`config.mk`:
```
export PLATFORM = ihp-sg13g2
export DESIGN_NAME = act_lut_interpolator
export DESIGN_NICKNAME = d
export VERILOG_FILES = /design/src/rtl/act_lut_pkg.sv /design/src/rtl/act_lut_interpolator.sv
export SDC_FILE = /design/constraint.sdc
export NUM_CORES = 1
export LEC_CHECK = 0
export ABC_CLOCK_PERIOD_IN_PS = 3200
export BUFFER_PORTS_ARGS = -buffer_cell sg13g2_buf_2
export CORE_MARGIN = 20
export CORE_UTILIZATION = 50
export DETAILED_ROUTE_END_ITERATION = 8
export HOLD_SLACK_MARGIN = 0.03
export MAX_ROUTING_LAYER = Metal4
export PLACE_DENSITY = 0.69
export SLEW_MARGIN = 25
export SYNTH_ARGS = -nofsm -noshare
export SYNTH_HDL_FRONTEND = slang
export SYNTH_SLANG_ARGS = --single-unit
```
`constraint.sdc`:
```
create_clock -name clk -period 3.2 [get_ports clk]
set_input_delay 0.32 -clock clk [delete_from_list [all_inputs] [get_ports clk]]
set_output_delay 0.32 -clock clk [all_outputs]
set_load 0.03 [all_outputs]
```
`src/rtl/act_lut_pkg.sv`:
```
// Shared constants, sample type and saturation helper for the activation LUT path.
//   DATA_W : signed sample / LUT entry / output width
//   ADDR_W : LUT address width
//   FRAC_W : interpolation fraction width (low bits of the sample)
//   sat_data() clamps a widened sum back to the signed sample range.
package act_lut_pkg;

    localparam int unsigned DATA_W = 8;
    localparam int unsigned ADDR_W = 4;
    localparam int unsigned FRAC_W = DATA_W - ADDR_W;

    // diff (DATA_W+1) times zero-extended frac (FRAC_W+1) as a signed product.
    localparam int unsigned PROD_W = DATA_W + FRAC_W + 1;
    // base + (prod >>> FRAC_W) needs two guard bits above the sample width.
    localparam int unsigned SUM_W  = DATA_W + 2;

    typedef logic signed [DATA_W-1:0] sample_t;

    localparam sample_t DATA_MAX = {1'b0, {(DATA_W-1){1'b1}}};
    localparam sample_t DATA_MIN = {1'b1, {(DATA_W-1){1'b0}}};

    // The sum fits when every bit from the sample sign bit upwards agrees.
    function automatic sample_t sat_data(input logic signed [SUM_W-1:0] sum);
        sample_t res;
        if (!sum[SUM_W-1] && (sum[SUM_W-2:DATA_W-1] != '0)) begin
            res = DATA_MAX;
        end else if (sum[SUM_W-1] && (sum[SUM_W-2:DATA_W-1] != '1)) begin
            res = DATA_MIN;
        end else begin
            res = sum[DATA_W-1:0];
        end
        return res;
    endfunction

endpackage

```
`src/rtl/act_lut_interpolator.sv`:
```
// Three-stage piecewise-linear interpolator in front of an external combinational LUT.
//   clk, rst            : clock (rising edge), asynchronous active-low reset
//   in_valid/in_ready   : input handshake, in_data is the signed sample
//   lut_address         : upper sample bits from stage 1, to the LUT block
//   lut_base/lut_next   : combinational LUT return for lut_address
//   out_valid/out_ready : output handshake, out_data is the saturated result
//   busy                : any stage holds a valid sample
module act_lut_interpolator
    import act_lut_pkg::*;
(
    input  logic                     clk,
    input  logic                     rst,
    input  logic                     in_valid,
    output logic                     in_ready,
    input  logic signed [DATA_W-1:0] in_data,
    output logic        [ADDR_W-1:0] lut_address,
    input  logic signed [DATA_W-1:0] lut_base,
    input  logic signed [DATA_W-1:0] lut_next,
    output logic                     out_valid,
    input  logic                     out_ready,
    output logic signed [DATA_W-1:0] out_data,
    output logic                     busy
);

    // Stage 1: raw sample
    sample_t s1_x_q, s1_x_d;
    logic    s1_v_q, s1_v_d;

    // Stage 2: LUT operands and fraction
    sample_t                   base_q, base_d;
    logic signed [DATA_W:0]    diff_q, diff_d;
    logic        [FRAC_W-1:0]  frac_q, frac_d;
    logic                      s2_v_q, s2_v_d;

    // Stage 3: result
    sample_t out_q, out_d;
    logic    out_v_q, out_v_d;

    logic                     stall;
    logic signed [PROD_W-1:0] diff_ext;
    logic signed [PROD_W-1:0] frac_ext;
    logic signed [PROD_W-1:0] prod;
    logic signed [PROD_W-1:0] prod_shr;
    logic signed [SUM_W-1:0]  sum;

    always_comb begin
        stall    = out_v_q & ~out_ready;

        diff_ext = {{(PROD_W-DATA_W-1){diff_q[DATA_W]}}, diff_q};
        frac_ext = $signed({{(PROD_W-FRAC_W){1'b0}}, frac_q});
        prod     = diff_ext * frac_ext;
        // Arithmetic shift floors toward -inf; no rounding term by design.
        prod_shr = prod >>> FRAC_W;
        sum      = {{(SUM_W-DATA_W){base_q[DATA_W-1]}}, base_q} + prod_shr[SUM_W-1:0];

        s1_x_d  = s1_x_q;
        s1_v_d  = s1_v_q;
        base_d  = base_q;
        diff_d  = diff_q;
        frac_d  = frac_q;
        s2_v_d  = s2_v_q;
        out_d   = out_q;
        out_v_d = out_v_q;

        // One shared enable: the whole pipe advances or the whole pipe holds.
        if (!stall) begin
            s1_x_d  = in_data;
            s1_v_d  = in_valid;
            base_d  = lut_base;
            diff_d  = {lut_next[DATA_W-1], lut_next} - {lut_base[DATA_W-1], lut_base};
            frac_d  = s1_x_q[FRAC_W-1:0];
            s2_v_d  = s1_v_q;
            out_d   = sat_data(sum);
            out_v_d = s2_v_q;
        end
    end

    always_ff @(posedge clk or negedge rst) begin
        if (!rst) begin
            s1_x_q  <= '0;
            s1_v_q  <= 1'b0;
            base_q  <= '0;
            diff_q  <= '0;
            frac_q  <= '0;
            s2_v_q  <= 1'b0;
            out_q   <= '0;
            out_v_q <= 1'b0;
        end else begin
            s1_x_q  <= s1_x_d;
            s1_v_q  <= s1_v_d;
            base_q  <= base_d;
            diff_q  <= diff_d;
            frac_q  <= frac_d;
            s2_v_q  <= s2_v_d;
            out_q   <= out_d;
            out_v_q <= out_v_d;
        end
    end

    assign in_ready    = ~stall;
    assign lut_address = s1_x_q[DATA_W-1:FRAC_W];
    assign out_valid   = out_v_q;
    assign out_data    = out_q;
    assign busy        = s1_v_q | s2_v_q | out_v_q;

endmodule

```
==> results of run 1 <==
critical path: cells and delay by family (launching register included):
family,cells,cell delay [ns]
AO/OA/AOI/OAI,9,1.29
AND/OR/NAND/NOR,4,0.64
buffers and inverters,3,0.45
flip-flops,1,0.26
XOR/XNOR,1,0.25
flip-flops by register name, indices dropped and copies added, names as in the netlist:
name       count
diff_q         9
base_q         8
out_data       8
s1_x_q         8
frac_q         4
out_valid      1
s1_v_q         1
s2_v_q         1
area by class of cell:
| class | count | area share [%] |
|---|---|---|
| multi-input cells | 489 | 62.7 |
| flip-flops and latches | 40 | 23.6 |
| repair buffers | 102 | 9.93 |
| inverters | 33 | 2.23 |
| clock buffers | 9 | 1.57 |
repair_timing:
action                                  4_1_cts  5_1_grt
gates resized for setup                       0        3
setup buffers                                 0       12
endpoints found under the setup margin        0        8
cell usage after synthesis, types with 2 or more instances:
cell type  number  area share [%]
buf_4          11             2.0
o21ai_1        54             6.1
buf_2           9             1.0
and4_1          8             1.5
mux2_1         21             4.8
nor2_2          2            0.27
buf_16          2             1.1
nand2b_1        9             1.0
and2_1         18             2.0
inv_1          32             2.2
or4_1           3            0.54
nand2_1        67             6.1
and3_1          8             1.3
or2_1           5            0.57
xor2_1         10             1.8
a21oi_1        38             4.3
nand3b_1        9             1.4
nor3_1         13             1.5
nor4_1          3            0.41
xnor2_1        43             7.8
nand3_1        29             3.3
and2_2          3            0.41
nand2_2         2            0.27
a22oi_1        20             2.7
nor2b_1        10             1.1
a221oi_1       20             3.6
nor2_1         41             3.7
buf_8           6             1.8
a21o_1         23             3.7
dfrbpq_1       40              25
nand4_1        16             2.2
a21oi_2         2            0.36
or3_1           5            0.79
buf_1          25             2.3
nor4_2          2            0.54
metal layers:
| metal | routed length [um] | up-vias | track usage, % |
|---|---|---|---|
| Metal1 | - | 2302 | - |
| Metal2 | 8360 | 2007 | 19.8 |
| Metal3 | 6640 | 119 | 11.4 |
| Metal4 | 592 | 0 | 0.0485 |
| Metal5 | 0 | - | - |
cells by family after synthesis:
group / synth area share [%]
mux: 4.76
buf+inv: 10.5
flops: 24.5
simple gates: 29.6
compound gates: 21.0
xor+xnor: 9.62
through the flow:
stage                     instances  util (%)  TNS [ns]  hold slack (ns)  area, sq um
after floorplan                 615         -         0            0.262         8000
after global placement          652      52.9         0            0.276         8070
after detailed placement        652      52.9         0            0.274         8070
after CTS                       661      53.7         0            0.260         8200
after global routing            673      54.4   -0.0266            0.252         8310
final                           673      54.4         0            0.274         8310
cells in the final DEF, fill, tap and decap left out, types with 13 or more instances in the layout:
master and n:
a21o_1 23, a21oi_1 38, a221oi_1 20, a22oi_1 20
and2_1 18, buf_1 55, buf_2 47, dfrbpq_1 40
inv_1 32, mux2_1 21, nand2_1 67, nand3_1 29
nand4_1 16, nor2_1 41, nor3_1 13, o21ai_1 54
xnor2_1 43
worst paths after layout:
check / startpoint / slack (ns) / end / cells past startpoint
worst min-delay path: lut_base[7] / 0.27 / base_q[7]$_DFFE_PN0N_ / 3
min in group asynchronous: rst / 0.51 / out_data[7]$_DFFE_PN0N_ / 2
worst max register to register: frac_q[2]$_DFFE_PN0N_ / 0.17 / out_data[0]$_DFFE_PN0N_ / 17
worst max-delay path: frac_q[2]$_DFFE_PN0N_ / 0.17 / out_data[0]$_DFFE_PN0N_ / 17
worst min register to register: s1_x_q[1]$_DFFE_PN0N_ / 0.28 / frac_q[1]$_DFFE_PN0N_ / 2
max in group asynchronous: rst / 2.15 / base_q[1]$_DFFE_PN0N_ / 4
==> flow_metrics.tcl, run 1 <==
set metrics [dict create \
    die_x_um 166 \
    critical_path_required_ns 3.29 \
    drt-initial-drc-count 250 \
    tapcell.inserted 0 \
    hold_path_class "in2reg" \
    multiInputGateArea_sq_mm 0.00521 \
    die_area_sq_mm 0.0277 \
    cts.clk_slew.worst_paths_ns 0.04 \
    drc 0 \
    cts_buffers 9 \
    synth-seq-cells 40 \
    grt_pass1_vias 4360 \
    grt_use_total_pct 10.5 \
    fin_nets 703 \
    rows 32 \
    clock_latency_ns 0.23 \
    yosysUniqueCellTypes 41 \
    postCtsHoldBufs 0 \
    firstDrtPassIters 4 \
    avgRoutedWirePerCell_um 23.2 \
    floorplan.initialDensity_pct 52.4 \
    gp_congestion 0.625 \
    areaGrowthSynthToFinish_pct 3.90 \
    finalCriticalPeriod_ns 3.03 \
    cts_tree "built" \
    ys_seq_area_share_pct 24.5 \
    seq_area_sq_mm 0.00196 \
    die_y_um 166 \
    pre_cts_ws_ns 0.0930 \
    worst_slew_pin_slew_ns 0.303 \
    grt_max_degree 9 \
    crit_arrival_ns 3.12 \
    syn_inst 615 \
    critPathMostFrequentCell "a221oi_1" \
    relSlewSlack_pct 87.9 \
    end_kind "flop" \
    critPathKind "reg2reg" \
    clk_path_buf_depth 2 \
    finClkSkew_ns 0.00827 \
    synth_warnings 1 \
    grt_pass1_wl_mm 25.6 \
    path_cells "buf_1, a22oi_1, a221oi_1, xor2_1, a21o_2, a21o_1, a221oi_1, or3_2, a221oi_1, nand4_1, buf_1, o21ai_1, nor2_2, o21ai_1, buf_2, nand3_1, a22oi_1" \
    setup_ws_ns 0.166 \
    crit_fanout 8 \
    avgSynthCellArea_sq_um 13.0 \
    dpl.hpwl_mm 12.7 \
    ctsHtreeMaxLevel 3 \
    via_per_inst 6.58 \
    setup_viol 0 \
    post-route-period-util_pct 94.8 \
    fmax_mhz 330 \
    syn_area_sq_mm 0.00800 \
    io_buffers 42 \
    core_sq_mm 0.0153 \
    drtAntennaViolNets 0 \
    start_kind "flop" \
    antenna_cells 0 \
    synth_nets 643 \
    maxCapViolations 0 \
    drt-total-wl_mm 15.6 \
    cp_slowest_cell "dfrbpq_1" \
    cts.sinks 40 \
    drv_fanout 0 \
    vias 4428 \
    status "finished, final reports clean" \
    cts_root_buf "buf_4" \
    grt.overflow.total 0 \
    hold_violations 0 \
    slew_violations 0 \
    nFillCells 910 \
    num_io_pins 43 \
    drive_gt1_share_pct 11.0 \
    max_stage_delay_ns 0.26 \
    antenna_found_initial 0 \
    yosys_most_used_dff "dfrbpq_1" \
]
Power of run 1 is not shown: default switching activity piles up to over one toggle a cycle in this logic, so the estimate is an artifact.
==> run 2: changes to the inputs <==
- CORE_MARGIN: 20 -> not set
==> flow_metrics.tcl, run 2 (synthesis gave the netlist of run 1 again) <==
set metrics [dict create \
    drv_fanout 0 \
    r2r_start "frac_q[1]$_DFFE_PN0N_" \
    grt_pass1_vias 4224 \
    crit_arrival_ns 3.07 \
    rows 33 \
    crit_fanout 8 \
    die_x_um 161 \
    drt-initial-drc-count 362 \
    final_common_cell "nand2_1" \
    avgRoutedWirePerCell_um 22.9 \
    num_io_pins 43 \
    cts_root_buf "buf_4" \
    firstDrtPassIters 4 \
    grt_pass1_wl_mm 25.4 \
    slew_violations 0 \
    fin_nets 713 \
    drive_gt1_share_pct 11.6 \
    cts.sinks 40 \
    io_buffers 42 \
    final_cell_mix "nand2_1 (67), buf_1 (60), o21ai_1 (54)" \
    vias 4502 \
    cts_buffers 9 \
    postCtsHoldBufs 0 \
    fmax_mhz 336 \
    critPathKind "reg2reg" \
    grt_use_total_pct 11.2 \
    crit_path_start "frac_q[1]$_DFFE_PN0N_" \
    setup_viol 0 \
    final_cell_area_sq_mm 0.00841 \
    cts_tree "built" \
    die_area_sq_mm 0.0261 \
    finalCriticalPeriod_ns 2.98 \
    drt-total-wl_mm 15.6 \
    final_util_pct 53.6 \
    drc 0 \
    worst_slew_pin_slew_ns 0.327 \
    registers.top_by_ff_count "diff_q" \
    antenna_cells 0 \
    dpl.hpwl_mm 12.6 \
    gp_congestion 0.619 \
    clk_path_buf_depth 2 \
    die_y_um 161 \
    cts.clk_slew.worst_paths_ns 0.04 \
    finClkSkew_ns 0.00565 \
    reg2reg_depth 17 \
    start_kind "flop" \
    hold_path_class "in2reg" \
    areaGrowthSynthToFinish_pct 5.17 \
    nFillCells 925 \
    tapcell.inserted 0 \
    grt_max_degree 9 \
    core_sq_mm 0.0157 \
    r2r-end "out_data[6]$_DFFE_PN0N_" \
    via_per_inst 6.59 \
    drtAntennaViolNets 0 \
    relSlewSlack_pct 86.9 \
    status "finished, final reports clean" \
    place_area_sq_mm 0.00807 \
    critical_path_required_ns 3.29 \
    floorplan.initialDensity_pct 51.0 \
    antenna_found_initial 0 \
    maxCapViolations 0 \
    post-route-period-util_pct 93.1 \
    end_kind "flop" \
    clock_latency_ns 0.22 \
    grt.overflow.total 0 \
    hold_violations 0 \
    reg2reg_slack_ns 0.22 \
    ctsHtreeMaxLevel 3 \
    largest_reg_flops 9 \
    worstSetupEndpoint "out_data[6]$_DFFE_PN0N_" \
]
run 2: worst max-delay path: stages, from the launching register on:
cell and delay, ns:
dfrbpq_1 0.27, buf_1 0.19, nand2_1 0.16, a221oi_1 0.18, or3_1 0.17, nand3_1 0.19, buf_1 0.12, a21o_1 0.14
and2_1 0.09, a221oi_1 0.23, a21oi_1 0.12, o21ai_1 0.21, a221oi_1 0.23, nor2_2 0.13, buf_8 0.11, mux2_1 0.15
and4_1 0.08, a22oi_1 0.07
run 2: worst min path at each step:
stage | start | end | slack (ns) | cells after the start
2_1_floorplan | s1_x_q[0]$_DFFE_PN0N_ | frac_q[0]$_DFFE_PN0N_ | 0.26 | 2
3_3_place_gp | s1_x_q[1]$_DFFE_PN0N_ | frac_q[1]$_DFFE_PN0N_ | 0.27 | 2
5_1_grt | in_data[7] | s1_x_q[7]$_DFFE_PN0N_ | 0.25 | 2
3_5_place_dp | s1_x_q[1]$_DFFE_PN0N_ | frac_q[1]$_DFFE_PN0N_ | 0.28 | 2
6_report | lut_base[5] | base_q[5]$_DFFE_PN0N_ | 0.28 | 3
4_1_cts | lut_base[5] | base_q[5]$_DFFE_PN0N_ | 0.27 | 3
run 2: final cells by class:
type                            instances  area (sq um)  area share, %
Sequential cell                        40          1960           23.3
Multi-Input combinational cell        489          5210           61.9
Inverter                               33           185           2.20
Clock buffer                            9           131           1.55
Timing Repair Buffer                  112           927           11.0
run 2: per-layer routing:
metal	vias to the layer above	wire length [um]	GRT usage, %
Metal5	-	0	-
Metal4	0	885	0.0871
Metal3	153	6460	11.5
Metal2	2030	8300	21.9
Metal1	2319	-	-
run 2: what timing repair did:
action	CTS	global route
setup buffers	0	22
setup endpoints to repair	0	8
resized for setup	0	9
run 2: per-stage QoR:
step | worst slack (ns) | setup TNS [ns] | hold WS, ns | instances
2_1_floorplan | 0.574 | 0 | 0.262 | 615
3_3_place_gp | 0.186 | 0 | 0.275 | 652
3_5_place_dp | 0.0760 | 0 | 0.282 | 652
4_1_cts | 0.0500 | 0 | 0.269 | 661
5_1_grt | -0.0111 | -0.0282 | 0.252 | 683
6_report | 0.219 | 0 | 0.277 | 683
Power of run 2 is left out for the same reason.
==> run 3: changes to the inputs <==
- MAX_ROUTING_LAYER: Metal4 -> not set
==> flow_metrics.tcl, run 3 (synthesis gave the netlist of run 1 again) <==
set metrics [dict create \
    dpl.hpwl_mm 12.6 \
    ctsHtreeMaxLevel 3 \
    grt.overflow.total 0 \
    io_buffers 42 \
    drv_fanout 0 \
    place_area_sq_mm 0.00807 \
    die_y_um 161 \
    post-route-period-util_pct 93.3 \
    crit_arrival_ns 3.08 \
    grt_pass1_vias 4202 \
    clk_path_buf_depth 2 \
    cts.clk_slew.worst_paths_ns 0.04 \
    registers.top_by_ff_count "diff_q" \
    cp_slowest_cell "dfrbpq_1" \
    start_kind "flop" \
    grt_pass1_wl_mm 25.3 \
    hold_path_depth 3 \
    reg2reg_depth 17 \
    finalCriticalPeriod_ns 2.98 \
    status "finished, final reports clean" \
    postCtsHoldBufs 0 \
    vias 4464 \
    drtAntennaViolNets 0 \
    num_io_pins 43 \
    holdWs_ns 0.276 \
    areaGrowthSynthToFinish_pct 4.81 \
    via_per_inst 6.57 \
    finClkSkew_ns 0.00597 \
    grt_use_total_pct 8.05 \
    clock_latency_ns 0.22 \
    critPathMostFrequentCell "buf_1" \
    slew_violations 0 \
    fmax_mhz 335 \
    maxCapViolations 0 \
    final_cell_mix "nand2_1 (67), o21ai_1 (54), buf_2 (54)" \
    final_common_cell "nand2_1" \
    drc 0 \
    drt-total-wl_mm 15.6 \
    hold_path_class "in2reg" \
    cts_buffers 9 \
    firstDrtPassIters 5 \
    relSlewSlack_pct 86.6 \
    critPathKind "reg2reg" \
    end_kind "flop" \
    final_cell_area_sq_mm 0.00838 \
    tapcell.inserted 0 \
    drt-initial-drc-count 323 \
    cts_tree "built" \
    die_x_um 161 \
    max_stage_delay_ns 0.23 \
    antenna_cells 0 \
    largest_reg_flops 9 \
    die_area_sq_mm 0.0261 \
    floorplan.initialDensity_pct 51.0 \
    setup_viol 0 \
    path_cells "buf_1, buf_1, and2_1, mux2_1, a221oi_1, or3_1, nand4_1, xnor2_1, a221oi_1, a22oi_1, o21ai_1, xnor2_1, a21oi_1, o21ai_1, buf_1, nand3_1, a22oi_1" \
    antenna_found_initial 0 \
    fin_nets 709 \
    avgRoutedWirePerCell_um 23.0 \
    gp_congestion 0.498 \
    rows 33 \
    critical_path_required_ns 3.29 \
    cts_root_buf "buf_4" \
    crit_fanout 7 \
    drive_gt1_share_pct 12.1 \
    worst_slew_pin_slew_ns 0.336 \
    hold_violations 0 \
    cts.sinks 40 \
    grt_max_degree 9 \
    core_sq_mm 0.0157 \
]
run 3: cell count changes in the layout (fill, tap and decap cells not counted), sizes merged:
cell	delta
buf	-4
run 3: final timing paths:
kind	start	end	slack, ns
hold / removal	lut_base[5]	base_q[5]$_DFFE_PN0N_	0.28
min in group asynchronous	rst	out_data[3]$_DFFE_PN0N_	0.37
max in group asynchronous	rst	base_q[1]$_DFFE_PN0N_	2.14
setup reg to reg	frac_q[3]$_DFFE_PN0N_	out_data[0]$_DFFE_PN0N_	0.22
hold reg to reg	s1_x_q[0]$_DFFE_PN0N_	frac_q[0]$_DFFE_PN0N_	0.29
setup / recovery	frac_q[3]$_DFFE_PN0N_	out_data[0]$_DFFE_PN0N_	0.22
run 3: cell type report:
cell class | instances | area, sq um
inverter | 33 | 185
sequential | 40 | 1960
clock buffer | 9 | 131
fill | 923 | 7300
multi-input combinational | 489 | 5210
timing repair buffer | 108 | 898
run 3: stage by stage:
step / cells / util, % / setup slack (ns) / TNS, ns
final: 679 / 53.4 / 0.216 / 0
after detailed placement: 652 / 51.5 / 0.0760 / 0
after CTS: 661 / 52.3 / 0.0500 / 0
after floorplan: 615 / - / 0.574 / 0
after global routing: 679 / 53.4 / -0.00760 / -0.00760
after global placement: 652 / 51.5 / 0.186 / 0
run 3: repair_timing:
item / 4_1_cts / 5_1_grt
gates resized for setup: 0 / 9
endpoints found under the setup margin: 0 / 8
setup buffers: 0 / 18
run 3: worst max-delay path: cells and delay by family (launching register included):
kind	cells	cell delay [ns]
AOI/OAI and AO/OA	7	1.03
xor gates and xnor gates	2	0.38
buffers and inverters	3	0.51
DFF	1	0.23
muxes	1	0.18
and+or+nand+nor	4	0.52
run 3: metal layers:
metal | part of all wire, % | track usage, % | vias up | wire [um]
Metal1 | - | - | 2309 | -
Metal3 | 41 | 11.5 | 157 | 6470
Metal5 | 0.026 | 0 | - | 4
Metal2 | 53 | 21.8 | 1996 | 8240
Metal4 | 5.8 | 0.0871 | 2 | 905
Power of run 3 is left out for the same reason.
